$ cat config.mk
export PLATFORM = ihp-sg13g2
export DESIGN_NAME = seg_scan_ctrl
export DESIGN_NICKNAME = d
export VERILOG_FILES = /design/src/rtl/seg_scan_ctrl.sv
export SDC_FILE = /design/constraint.sdc
export NUM_CORES = 1
export LEC_CHECK = 0
export ABC_AREA = 1
export ABC_CLOCK_PERIOD_IN_PS = 2650
export BUFFER_PORTS_ARGS = -buffer_cell sg13g2_buf_2
export CORE_MARGIN = 24
export CORE_UTILIZATION = 57
export CTS_CLUSTER_DIAMETER = 200
export DETAILED_ROUTE_END_ITERATION = 10
export GPL_TIMING_DRIVEN = 0
export PLACE_DENSITY = 0.84
export SLEW_MARGIN = 20
export SYNTH_ARGS = -nofsm -noshare
export SYNTH_HDL_FRONTEND = slang
export SYNTH_SLANG_ARGS = --single-unit
$ cat constraint.sdc
create_clock -name clk -period 2.65 [get_ports clk]
set_clock_uncertainty 0.1 [all_clocks]
set_input_delay 0.53 -clock clk [delete_from_list [all_inputs] [get_ports clk]]
set_output_delay 0.53 -clock clk [all_outputs]
set_load 0.03 [all_outputs]
$ cat src/rtl/seg_scan_ctrl.sv
// Four-digit multiplexed 7-segment scan controller with anti-ghost blanking and frame-synchronous data commit.
// Optional leading-zero blanking is enabled by defining SEG_SCAN_LZB_EN.
module seg_scan_ctrl #(
   parameter int TICK_DIV  = 50000,
   parameter int BLANK_CYC = 16
) (
   input  logic        clk,
   input  logic        rst,
   input  logic        load,
   input  logic [15:0] din,
   input  logic [3:0]  dp_in,
   input  logic [3:0]  dig_en,
   output logic        ld_ack,
   output logic [3:0]  an,
   output logic [3:0]  hex,
   output logic        blank,
   output logic        dp_n,
   output logic        dbg_state
);

   localparam int CW = (TICK_DIV > 1) ? $clog2(TICK_DIV) : 1;
   localparam logic [CW-1:0] CNT_MAX    = CW'(TICK_DIV - 1);
   localparam logic [CW-1:0] SHOW_START = CW'(BLANK_CYC - 1);

   typedef enum logic {ST_BLANK = 1'b0, ST_SHOW = 1'b1} state_t;

   state_t        state_q, state_d;
   logic [CW-1:0] cnt_q, cnt_d;
   logic [1:0]    idx_q, idx_d;
   logic [15:0]   disp_q, disp_d, pend_data_q, pend_data_d;
   logic [3:0]    disp_dp_q, disp_dp_d, pend_dp_q, pend_dp_d;
   logic          pend_q, pend_d;
   logic          ld_ack_q, ld_ack_d;
   logic [3:0]    an_q, an_d, hex_q, hex_d;
   logic          blank_q, blank_d, dp_n_q, dp_n_d;
   logic          last_slot, frame_end, lzb_blank, digit_on;

`ifdef SEG_SCAN_LZB_EN
   // A digit is a leading zero when it and every digit to its left are zero and it carries no point.
   always_comb begin
      lzb_blank = (idx_q != 2'd0) && ((disp_q >> {idx_q, 2'b00}) == 16'h0000)
                  && !disp_dp_q[idx_q];
   end
`else
   assign lzb_blank = 1'b0;
`endif

   always_comb begin
      last_slot = (cnt_q == CNT_MAX);
      frame_end = last_slot && (idx_q == 2'd3);
      cnt_d     = last_slot ? '0 : cnt_q + 1'b1;
      idx_d     = last_slot ? idx_q + 2'd1 : idx_q;

      state_d = state_q;
      case (state_q)
         ST_BLANK: if (cnt_q == SHOW_START) state_d = ST_SHOW;
         ST_SHOW:  if (last_slot) state_d = ST_BLANK;
         default:  state_d = ST_BLANK;
      endcase

      // A load in the boundary cycle itself wins over anything already pending.
      disp_d      = disp_q;
      disp_dp_d   = disp_dp_q;
      pend_d      = pend_q;
      pend_data_d = pend_data_q;
      pend_dp_d   = pend_dp_q;
      ld_ack_d    = 1'b0;
      if (frame_end) begin
         if (load) begin
            disp_d    = din;
            disp_dp_d = dp_in;
            pend_d    = 1'b0;
            ld_ack_d  = 1'b1;
         end else if (pend_q) begin
            disp_d    = pend_data_q;
            disp_dp_d = pend_dp_q;
            pend_d    = 1'b0;
            ld_ack_d  = 1'b1;
         end
      end else if (load) begin
         pend_data_d = din;
         pend_dp_d   = dp_in;
         pend_d      = 1'b1;
      end

      digit_on = (state_q == ST_SHOW) && dig_en[idx_q] && !lzb_blank;
      an_d     = digit_on ? ~(4'b0001 << idx_q) : 4'hF;
      hex_d    = digit_on ? disp_q[{idx_q, 2'b00} +: 4] : 4'h0;
      blank_d  = !digit_on;
      dp_n_d   = digit_on ? ~disp_dp_q[idx_q] : 1'b1;
   end

   always_ff @(posedge clk or posedge rst) begin
      if (rst) begin
         state_q     <= ST_BLANK;
         cnt_q       <= '0;
         idx_q       <= 2'd0;
         disp_q      <= 16'h0000;
         disp_dp_q   <= 4'h0;
         pend_q      <= 1'b0;
         pend_data_q <= 16'h0000;
         pend_dp_q   <= 4'h0;
         ld_ack_q    <= 1'b0;
         an_q        <= 4'hF;
         hex_q       <= 4'h0;
         blank_q     <= 1'b1;
         dp_n_q      <= 1'b1;
      end else begin
         state_q     <= state_d;
         cnt_q       <= cnt_d;
         idx_q       <= idx_d;
         disp_q      <= disp_d;
         disp_dp_q   <= disp_dp_d;
         pend_q      <= pend_d;
         pend_data_q <= pend_data_d;
         pend_dp_q   <= pend_dp_d;
         ld_ack_q    <= ld_ack_d;
         an_q        <= an_d;
         hex_q       <= hex_d;
         blank_q     <= blank_d;
         dp_n_q      <= dp_n_d;
      end
   end

   assign ld_ack    = ld_ack_q;
   assign an        = an_q;
   assign hex       = hex_q;
   assign blank     = blank_q;
   assign dp_n      = dp_n_q;
   assign dbg_state = state_q;

endmodule

After elaboration in Yosys (flattened, before gate mapping)
Cells that the tools add are included.
W data, S select, Z words.
{ "op_classes": {"add_sub_neg": 2, "order_cmp": 1, "n_eq_ne": 3, "shift": 2, "n_mux": 20, "bitwise_logic": 4, "n_reduce_logical": 7} }
{ "op_table": {"columns": ["operator", "count"], "rows": [
  ["$mux W16", 3],
  ["$add A16 B1 Y16 const B", 1],
  ["$eq A16 B16 Y1 const B", 1],
  ["$eq A16 B4 Y1 const B", 1],
  ["$mux W4", 4],
  ["$shiftx A16 B5 Y4", 1],
  ["$mux W1", 10],
  ["$bmux W1 S2", 2],
  ["$not A4 Y4", 1],
  ["$reduce_and A2 Y1", 2],
  ["$reduce_bool A2 Y1", 2],
  ["$shl A1 B2 Y4 const A", 1],
  ["$lt A2 B3 Y1 const B", 1],
  ["$not A1 Y1", 3],
  ["$add A2 B1 Y2 const B", 1],
  ["$eq A2 B2 Y1 const B", 1],
  ["$logic_and A1 B1 Y1", 2],
  ["$pmux W1 S2", 1],
  ["$logic_not A1 Y1", 1]
]} }
{ "word_totals": {"ff_bits": 71, "inputBits": 27, "output_inout_bits": 12, "word_cells": 52} }

Logic depth before layout (Yosys ltp)
Gate-level depths: netlist of run 1.
{ "depth": {"depth_word": 4, "mapped_depth": 11, "ltp_nobuf": 9} }

Worst setup path after synthesis of run 1
OpenSTA, ideal clock, no wires.
{ "synth_timing": {"path_type": "register to register", "from": "register cnt_q[0]", "to": "register pend_data_q[0]", "setup_ns": 0.122, "arrival_time_ns": 1.283, "t_required_ns": 2.428, "setup_slack_ns": 1.146, "stages_incl_launch_ff": 11, "n_path_buf": 1, "synth_period_minus_slack_ns": 1.504, "path_cell_list": "dfrbpq_1 nand2_2 nor3_2 inv_1 nor4_1 nand2_2 inv_2 nand3_1 nand2_1 buf_8 mux2_1"} }
{ "synth_between": {"elab_chain_cells": 4} }
{ "synth_lines": {"columns": ["element", "line_no", "source"], "rows": [
  ["start: declaration", "28", "logic [CW-1:0] cnt_q, cnt_d;"],
  ["start signal: assignment", "110", "cnt_q <= cnt_d;"],
  ["$eq A16 B16 Y1", "49", "last_slot = (cnt_q == CNT_MAX);"],
  ["$logic_and A1 B1 Y1", "50", "frame_end = last_slot && (idx_q == 2'd3);"],
  ["$not A1 Y1 (no source line)", null, null],
  ["$reduce_and A2 Y1 (no source line)", null, null],
  ["end signal: assignment", "115", "pend_data_q <= pend_data_d;"],
  ["end: declaration", "30", "logic [15:0] disp_q, disp_d, pend_data_q, pend_data_d;"]
]} }
No other way between the ends.
A chain may end at the register's enable or synchronous reset.

Worst setup path in the final report of run 1
{ "layout_timing": {"from": "register cnt_q[0]", "to": "register pend_data_q[8]"} }
Same word-level chain as after synthesis.

==> metrics.yaml, run 1 <==
finalSetupTns_ps: 0
startpoint: "cnt_q[0]"
critPathLaunchType: "flip-flop"
row_count: 25
synth-compound-area-share_pct: 11.2
num_antenna_cells: 0
drt_iter0_drc: 222
cts_resized: 0
setup_viol: 0
viasPerCell: 6.29
clock-root-buffer: "buf_4"
yosysWarnings: 1
grt_use_total_pct: 6.88
grt_pass1_vias: 2466
wire_per_inst_um: 27.4
numCtsBuffers: 17
antenna_found_initial: 0
grt_first_pass_wirelength_um: 16400
maxCapViolCount: 0
total_power_uw: 2330
clockBufferDepth: 2
slew_headroom_pct: 85.9
fin_cells: 379
hold_viol: 0
leakagePower_uw: 0.216
worst_slew_pin_slew_ps: 353
nets: 399
end_kind: "flip-flop"
cts_tree: "built"
synth-xor-area-share_pct: 1.81
r2r_end: "pend_data_q[8]"
synth_area_um2: 5620
start_util_pct: 60.2
synth_comb_area_leader: "simple AND/OR/NAND/NOR gates"
cts_hold_buf: 0
timing.fmax_ghz: 0.476
path_clk_slew_ps: 30
dp_cells: 353
synth_area_per_cell_um2: 19.2
tap_cells: 0
hold_class: "reg2reg"
powerDensity_nw_per_um2: 355
worstPathArrival_ps: 2210
synth.distinct_cells: 24
clkSinkCount: 71
irDropWorstVdd_uv: 3480
grt_overflow_total: 0
insertion_delay_ps: 330
syn_nets: 320
synth-simple-area-share_pct: 13.8
ff2ff_setup_slack_ps: 550
htree_levels: 4
wl_um: 10400
drt_pass1_iterations: 4
route.detailed.drc: 0
core_region_area_um2: 9340
cp.required_ps: 2760
slew_violations: 0
endpoint: "pend_data_q[8]"
area_growth_pct: 16.8
period_minus_slack_ps: 2100
ant_nets: 0
port_buffers: 37
synth_seq_area_share_pct: 61.8
grt_max_degree: 17
drv_fanout: 1
timing.rr.start: "cnt_q[0]"
gp_congestion: 0.521
netlist_instances: 293
crit_type: "reg2reg"
period_share_pct: 79.2
ys_ff_latch: 71
vias: 2384
status: "finished, violations left"
hpwl_um: 7830
die_area_um2: 21700
ios: 39
crit_fanout: 8
cts_setup_buffers: 0
worst-r2r-cell-count: 11
failed_checks: "fanout limit"
rsz0062_at_grt: "false"
final_layout_size_suffix_gt1_share_pct: 17.9
die_x_um: 147
synthMuxAreaShare_pct: 6.45
dieHeight_um: 147
cells in the mapped netlist, drive strengths merged:
master | n | area, µm²
buf | 12 | 123
a22oi | 12 | 130
nor2b | 24 | 221
nor4 | 2 | 21.8
nand2b | 1 | 14.5
o21ai | 24 | 218
xnor2 | 6 | 87.1
xor2 | 1 | 14.5
mux2 | 20 | 363
nor2 | 14 | 102
nand2 | 30 | 229
a21oi | 31 | 281
and2 | 3 | 27.2
nand3 | 4 | 36.3
dfrbpq | 71 | 3480
inv | 27 | 151
nor3 | 8 | 94.3
nand4 | 3 | 32.7
layout by cell type, fill, tap and decap left out, types with 18 or more instances in the layout:
cell type  Yosys  layout
a21oi_1       31      31
buf_1          8      31
buf_2          2      39
buf_8          2      18
dfrbpq_1      71      71
inv_1         25      34
mux2_1        20      20
nand2_1       27      27
nor2b_1       23      23
o21ai_1       24      24
worst max-delay path, stage by stage (launching register included):
cell	delay (ps)
dfrbpq_1	210
nand2_2	80
nor3_2	140
inv_1	80
nor4_1	240
nand2_2	190
inv_2	110
nand3_1	130
nand2_1	130
buf_8	110
buf_1	240
mux2_1	230
where the power goes:
part / internal [µW] / switching, µW / total (µW)
combinational: 52.2 / 50.0 / 102
sequential: 1460 / 10.0 / 1470
clock: 464 / 292 / 756
cells by family after synthesis:
logic type,count (synthesis)
buffers and inverters,39
muxes,20
xor gates and xnor gates,7
and+or+nand+nor,89
DFF,71
AOI/OAI and AO/OA,67
cell type report:
class	count	area [µm²]
plain buffers	12	123
clock buffers	17	392
clock inverters	9	49.0
fillers	428	2780
inverters	27	151
multi-input cells	183	1870
flip-flops and latches	71	3480
repair buffers	60	503
metrics by stage:
step	util, %	hold WS (ps)	area, µm²	setup slack [ps]
floorplan	-	158	5620	574
global placement	63.8	168	5960	144
finish	70.3	177	6570	551
global route	70.3	192	6570	332
CTS	70.3	182	6570	544
detailed placement	65.6	170	6130	556
layer usage:
metal | track usage [%] | part of all wire (%) | up-vias | wire [µm]
Metal5 | 0 | 0 | - | 0
Metal4 | 0.0212 | 4.2 | 0 | 437
Metal3 | 10.0 | 42 | 83 | 4370
Metal2 | 18.5 | 54 | 1095 | 5570
Metal1 | - | - | 1206 | -
registers in the layout (all words and copies together) (netlist names), 2 cells and up:
signal	flops
idx_q	2
pend_dp_q	4
disp_q	16
disp_dp_q	4
cnt_q	16
an	4
hex	4
pend_data_q	16
worst min path at each step:
stage,from,end,slack [ps],depth (start not counted)
final,cnt_q[1],cnt_q[1],180,1
after global placement,cnt_q[1],cnt_q[1],170,1
after CTS,cnt_q[1],cnt_q[1],180,1
after floorplan,cnt_q[1],cnt_q[1],160,1
after global routing,cnt_q[1],cnt_q[1],190,1
after detailed placement,cnt_q[1],cnt_q[1],170,1
(Power assumes the default switching activity.)
==> inputs of run 2 (changes only) <==
--- a/config.mk
+++ b/config.mk
@@ -5,15 +5,15 @@
 export SDC_FILE = /design/constraint.sdc
 export NUM_CORES = 1
 export LEC_CHECK = 0
-export ABC_AREA = 1
-export ABC_CLOCK_PERIOD_IN_PS = 2650
+export ABC_AREA = 0
+export ABC_CLOCK_PERIOD_IN_PS = 1750
 export BUFFER_PORTS_ARGS = -buffer_cell sg13g2_buf_2
 export CORE_MARGIN = 24
-export CORE_UTILIZATION = 57
+export CORE_UTILIZATION = 52
 export CTS_CLUSTER_DIAMETER = 200
 export DETAILED_ROUTE_END_ITERATION = 10
 export GPL_TIMING_DRIVEN = 0
-export PLACE_DENSITY = 0.84
+export PLACE_DENSITY = 0.8
 export SLEW_MARGIN = 20
 export SYNTH_ARGS = -nofsm -noshare
 export SYNTH_HDL_FRONTEND = slang
==> constraint.sdc (replaced) <==
create_clock -name clk -period 1.75 [get_ports clk]
set_clock_uncertainty 0.1 [all_clocks]
set_input_delay 0.35 -clock clk [delete_from_list [all_inputs] [get_ports clk]]
set_output_delay 0.35 -clock clk [all_outputs]
set_load 0.03 [all_outputs]
==> run 2 against run 1 <==
  * The flow still finishes with violations (fanout limit)
  * Die area rose by 12%
  * Flip-flop and latch count did not move
  * Synthesized cell count rose by 3.8%
  * Clock power rose by 49%
  * Worst setup slack got worse by 480 ps
  * Wire length rose by 11%
  * Register-to-register slack got worse by 480 ps
  * Via count rose by 12%
  * Synthesized area rose by 7.4%
  * Combinational power rose by 49%
  * Final cell count rose by 5.3%
  * Hold slack got worse by 56 ps
  * Highest routed layer is now Metal5
==> metrics.yaml, run 2 <==
route.metal4.wl_um: 840
wl_metal2_um: 5270
ios: 39
clockBufferDepth: 2
fill_cells: 523
rsz0062_at_grt: "false"
cts_tree: "built"
area_growth_pct: 16.9
grt_first_pass_wirelength_um: 18100
synth_area_per_cell_um2: 19.9
drv_fanout: 1
crit_slowest_cell: "dfrbpq_1"
crit_fanout: 8
numCtsBuffers: 17
tap_cells: 0
status: "finished, violations left"
timing.fmax_ghz: 0.596
p_sw_uw: 525
vias: 2678
core_region_area_um2: 11000
failed_checks: "fanout limit"
clkSinkCount: 71
clockPowerShare_pct: 32.4
hold_class: "in2reg"
grt_use_total_pct: 6.75
irDropWorstVdd_uv: 5740
htree_levels: 4
synth_common_cells: "71 x dfrbpq_1, 29 x nand4_1, 20 x inv_1, 20 x mux2_1, 18 x o21ai_1"
row_count: 27
hold_viol: 0
seq_power_share_pct: 63.3
antenna_found_initial: 0
viasPerCell: 6.71
end_kind: "flip-flop"
clock-root-buffer: "buf_4"
final_layout_size_suffix_gt1_share_pct: 18.0
max_stage_delay_ps: 270
dp_cells: 373
wl_um: 11500
die_x_um: 156
swShare_pct: 15.0
path_cells: "and2_2, and3_1, buf_2, buf_1, buf_2, buf_1, nand4_1, nand4_1"
netlist_instances: 304
grt_max_degree: 17
synth_area_leaders: "dfrbpq_1 58%, mux2_1 6.0%, nand4_1 5.2%, mux4_1 3.8%, xnor2_1 2.9%"
crit_buf_inv: 4
cp.required_ps: 1850
synth_seq_area_share_pct: 57.6
powerDensity_nw_per_um2: 495
leakagePower_uw: 0.291
combPwrFrac_pct: 4.4
final_common_cell: "dfrbpq_1"
ant_nets: 0
fin_cells: 399
path_clk_slew_ps: 30
port_buffers: 38
finalSetupTns_ps: 0
gp_congestion: 0.519
dieHeight_um: 156
die_area_um2: 24300
cts_hold_buf: 0
syn_nets: 331
drt_pass1_iterations: 5
hpwl_um: 9030
fin_area_um2: 7060
period_minus_slack_ps: 1680
layout_common_cells: "71 x dfrbpq_1, 49 x buf_2, 37 x buf_1, 29 x nand4_1, 28 x inv_1"
synth.distinct_cells: 28
start_util_pct: 55.0
route.detailed.drc: 0
crit_type: "reg2reg"
synth_area_um2: 6040
ys_ff_latch: 71
worst_slew_pin_slew_ps: 411
wl_metal3_um: 5340
maxCapViolCount: 0
slew_headroom_pct: 83.6
total_power_uw: 3490
crit_family: "simple AND/OR/NAND/NOR gates"
period_share_pct: 95.8
grt_overflow_total: 0
synth_most_common_cell: "dfrbpq_1"
wire_per_inst_um: 28.7
yosys.area.top_type: "dfrbpq_1"
worstPathArrival_ps: 1780
place_area_um2: 6610
yosysTopAreaCellShare_pct: 57.6
drt_iter0_drc: 138
grt_pass1_vias: 2762
setup_viol: 0
insertion_delay_ps: 330
multi_input_comb_area_um2: 2270
critPathLaunchType: "flip-flop"
top_layer: "Metal5"
nets: 419
p_int_uw: 2960
reg.largest.list: "cnt_q: 16 flops, disp_q: 16 flops, pend_data_q: 16 flops"
slew_violations: 0
hold_slack_ps: 120
ff2ff_setup_slack_ps: 70
yosysWarnings: 1
seq_area_um2: 3480
synth_ff_type: "dfrbpq_1"
num_antenna_cells: 0
## run 2: cell types whose count changed in the layout (fill, tap and decap cells not counted), moves of 10 or more
cell | previous run | this run
nand4_1 | 3 | 29
a21oi_1 | 31 | 6
nor2b_1 | 23 | 6
nand2_1 | 27 | 16
nand2b_1 | 0 | 11
buf_2 | 39 | 49
## run 2: logic make-up (layout without fill, tap and decap cells)
kind of cell              Yosys count  count (layout)  share of synthesized area [%]
and+or+nand+nor                   116             116                           18.3
DFF                                71              71                           57.6
buffers and inverters              40             135                           4.84
AOI/OAI and AO/OA                  37              37                           6.06
muxes                              26              26                           9.80
xor gates and xnor gates           14              14                           3.37
## run 2: metrics by stage
stage | util [%] | worst slack (ps)
after floorplan | - | 476
after global placement | 58.2 | 177
after detailed placement | 60.2 | 93.8
after CTS | 64.3 | 53.8
after global routing | 64.3 | 3.81
final | 64.3 | 72.6
## run 2: timing repair
action	CTS	global route
setup endpoints to repair	0	21
resized for setup	0	3
setup buffers	0	0
## run 2: routing by layer
layer   global-route usage [%]  up-vias
Metal1                       -     1335
Metal2                    16.3     1211
Metal3                    11.0      129
Metal4                   0.245        3
Metal5                       0        -
## run 2: worst reg2reg max path, delay by kind of cell (launching register included)
kind          cells  stage delay (ps)
simple gates      4              610
buf+inv           4              580
flops             1              270
## run 2: final cells by class
cell class              instances  share of cell area [%]
clock buffers                  17                    5.55
repair buffers                 69                    8.13
clock inverters                 9                   0.694
plain buffers                  20                    2.60
multi-input cells             193                    32.2
flip-flops and latches         71                    49.3
inverters                      20                    1.57
## run 2: final timing paths
kind | start | to | cells after the start
min in group asynchronous | rst | idx_q[1] | 3
setup / recovery | cnt_q[8] | disp_dp_q[3] | 8
hold reg to reg | cnt_q[2] | cnt_q[2] | 1
max in group asynchronous | rst | pend_data_q[14] | 5
setup reg to reg | cnt_q[8] | disp_dp_q[3] | 8
hold / removal | din[1] | pend_data_q[1] | 2
## run 2: power groups by stage
stage	clock network [µW]	logic (µW)	registers [µW]
finish	1130	152	2210
global route	1220	166	2210
CTS	1150	153	2210
detailed placement	0	151	2230
global placement	0	136	2230
floorplan	0	86.8	2220
==> inputs of run 3 (changes only) <==
--- a/config.mk
+++ b/config.mk
@@ -6,14 +6,14 @@
 export NUM_CORES = 1
 export LEC_CHECK = 0
 export ABC_AREA = 0
-export ABC_CLOCK_PERIOD_IN_PS = 1750
+export ABC_CLOCK_PERIOD_IN_PS = 1690
 export BUFFER_PORTS_ARGS = -buffer_cell sg13g2_buf_2
 export CORE_MARGIN = 24
-export CORE_UTILIZATION = 52
+export CORE_UTILIZATION = 58
 export CTS_CLUSTER_DIAMETER = 200
 export DETAILED_ROUTE_END_ITERATION = 10
 export GPL_TIMING_DRIVEN = 0
-export PLACE_DENSITY = 0.8
+export PLACE_DENSITY = 0.85
 export SLEW_MARGIN = 20
 export SYNTH_ARGS = -nofsm -noshare
 export SYNTH_HDL_FRONTEND = slang
==> constraint.sdc (replaced) <==
create_clock -name clk -period 1.69 [get_ports clk]
set_clock_uncertainty 0.1 [all_clocks]
set_input_delay 0.338 -clock clk [delete_from_list [all_inputs] [get_ports clk]]
set_output_delay 0.338 -clock clk [all_outputs]
set_load 0.03 [all_outputs]
==> run 3 against run 2 <==
  * The flow still finishes with violations (fanout limit)
  * Non-clock buffer count is the same
  * Critical path depth is 2 lower
  * Combinational power up 5%
  * Global-route usage rose by 0.71 points
  * Total power increased by 3.8%
  * Via count is 0.45% lower
  * Wire length up 0.79%
  * Utilization rose by 6.3 points
  * First-iteration DRC count rose by 46%
  * Count of clock-buffer cells in the layout unchanged
  * Sequential share of layout area barely moved
  * Critical endpoint is now disp_q[11]
==> metrics.yaml, run 3 (synthesis gave the netlist of run 2 again) <==
period_minus_slack_ps: 1580
status: "finished, violations left"
core_region_area_um2: 10000
area_growth_pct: 16.9
end_kind: "flip-flop"
min_from: "din[6]"
slew_violations: 0
dieHeight_um: 150
insertion_delay_ps: 330
critPathLaunchType: "flip-flop"
path_clk_slew_ps: 30
whs_endpoint: "pend_data_q[6]"
crit_slowest_cell: "nor2_1"
r2r_end: "disp_q[11]"
crit_fanout: 8
drv_fanout: 1
path_cells: "nor4_1, nand3_1, buf_4, buf_1, nor2_1, a22oi_1"
max_stage_delay_ps: 270
grt_use_total_pct: 7.46
antenna_found_initial: 0
drt_pass1_iterations: 4
worst_slew_pin_slew_ps: 395
row_count: 26
htree_levels: 4
irDropWorstVdd_uv: 4070
numCtsBuffers: 17
ant_nets: 0
clockBufferDepth: 2
finalSetupTns_ps: 0
crit_type: "reg2reg"
clock-root-buffer: "buf_4"
grt_pass1_vias: 2729
cts_tree: "built"
route.detailed.drc: 0
layout_common_cells: "71 x dfrbpq_1, 50 x buf_2, 36 x buf_1, 29 x nand4_1, 28 x inv_1"
hold_class: "in2reg"
crit_family: "simple AND/OR/NAND/NOR gates"
holdPathStages: 2
slew_headroom_pct: 84.2
die_area_um2: 22500
reg.largest.list: "cnt_q: 16 flops, disp_q: 16 flops, pend_data_q: 16 flops"
cp.required_ps: 1770
worstPathArrival_ps: 1670
drt_iter0_drc: 202
ios: 39
die_x_um: 150
grt_overflow_total: 0
crit_buf_inv: 2
failed_checks: "fanout limit"
seq_area_um2: 3480
clkSinkCount: 71
gp_congestion: 0.495
grt_first_pass_wirelength_um: 18400
fill_cells: 445
setup_viol: 0
rsz0062_at_grt: "false"
hpwl_um: 8850
wl_um: 11600
total_power_uw: 3620
wire_per_inst_um: 29.0
viasPerCell: 6.68
powerDensity_nw_per_um2: 513
final_common_cell: "dfrbpq_1"
period_share_pct: 93.7
ff2ff_setup_slack_ps: 110
leakagePower_uw: 0.233
multi_input_comb_area_um2: 2270
final_layout_size_suffix_gt1_share_pct: 18.5
nets: 419
start_util_pct: 60.4
maxCapViolCount: 0
port_buffers: 38
worst-r2r-cell-count: 6
vias: 2666
timing.rr.start: "cnt_q[11]"
grt_max_degree: 17
hold_viol: 0
num_antenna_cells: 0
timing.fmax_ghz: 0.632
tap_cells: 0
==> run 3: cell type report <==
cell class / instances / share of cell area, %
Multi-Input combinational cell: 193 / 32.2
Timing Repair Buffer: 69 / 8.14
Buffer: 20 / 2.60
Inverter: 20 / 1.57
Clock inverter: 9 / 0.694
Clock buffer: 17 / 5.55
Sequential cell: 71 / 49.3
==> run 3: power by group <==
part           total (µW)  internal [µW]  switching, µW
combinational         159           76.5           82.1
sequential           2290           2270           21.1
clock                1180            728            449
==> run 3: stage by stage <==
step	setup WS [ps]	instance area [µm²]	hold slack, ps	utilization (%)	instances
after CTS	57.9	7050	93.0	70.5	399
after global routing	20.7	7060	70.8	70.6	399
after global placement	134	6380	182	63.8	342
after floorplan	428	6040	168	-	304
final	107	7060	108	70.6	399
after detailed placement	80.9	6610	185	66.1	373
==> run 3: what timing repair did <==
item | 4_1_cts | 5_1_grt
setup buffers | 0 | 0
setup endpoints to repair | 0 | 23
resized for setup | 0 | 5
hold buffers | 0 | 0
==> run 3: per-layer routing <==
metal,GRT usage (%),up-vias,wire [µm]
Metal1,-,1336,-
Metal2,19.1,1219,5770
Metal3,11.6,111,5230
Metal4,0,0,570
Metal5,0,-,0
==> run 3: how the worst max path moves through the flow <==
| stage | from | endpoint | slack [ps] | cells after the start |
|---|---|---|---|---|
| detailed placement | cnt_q[8] | pend_data_q[0] | 80 | 7 |
| global placement | rst | hex[2] | 130 | 2 |
| finish | cnt_q[11] | disp_q[11] | 110 | 6 |
| floorplan | rst | an[0] | 430 | 1 |
| global route | cnt_q[14] | disp_q[5] | 20 | 8 |
| CTS | cnt_q[11] | pend_data_q[3] | 60 | 6 |
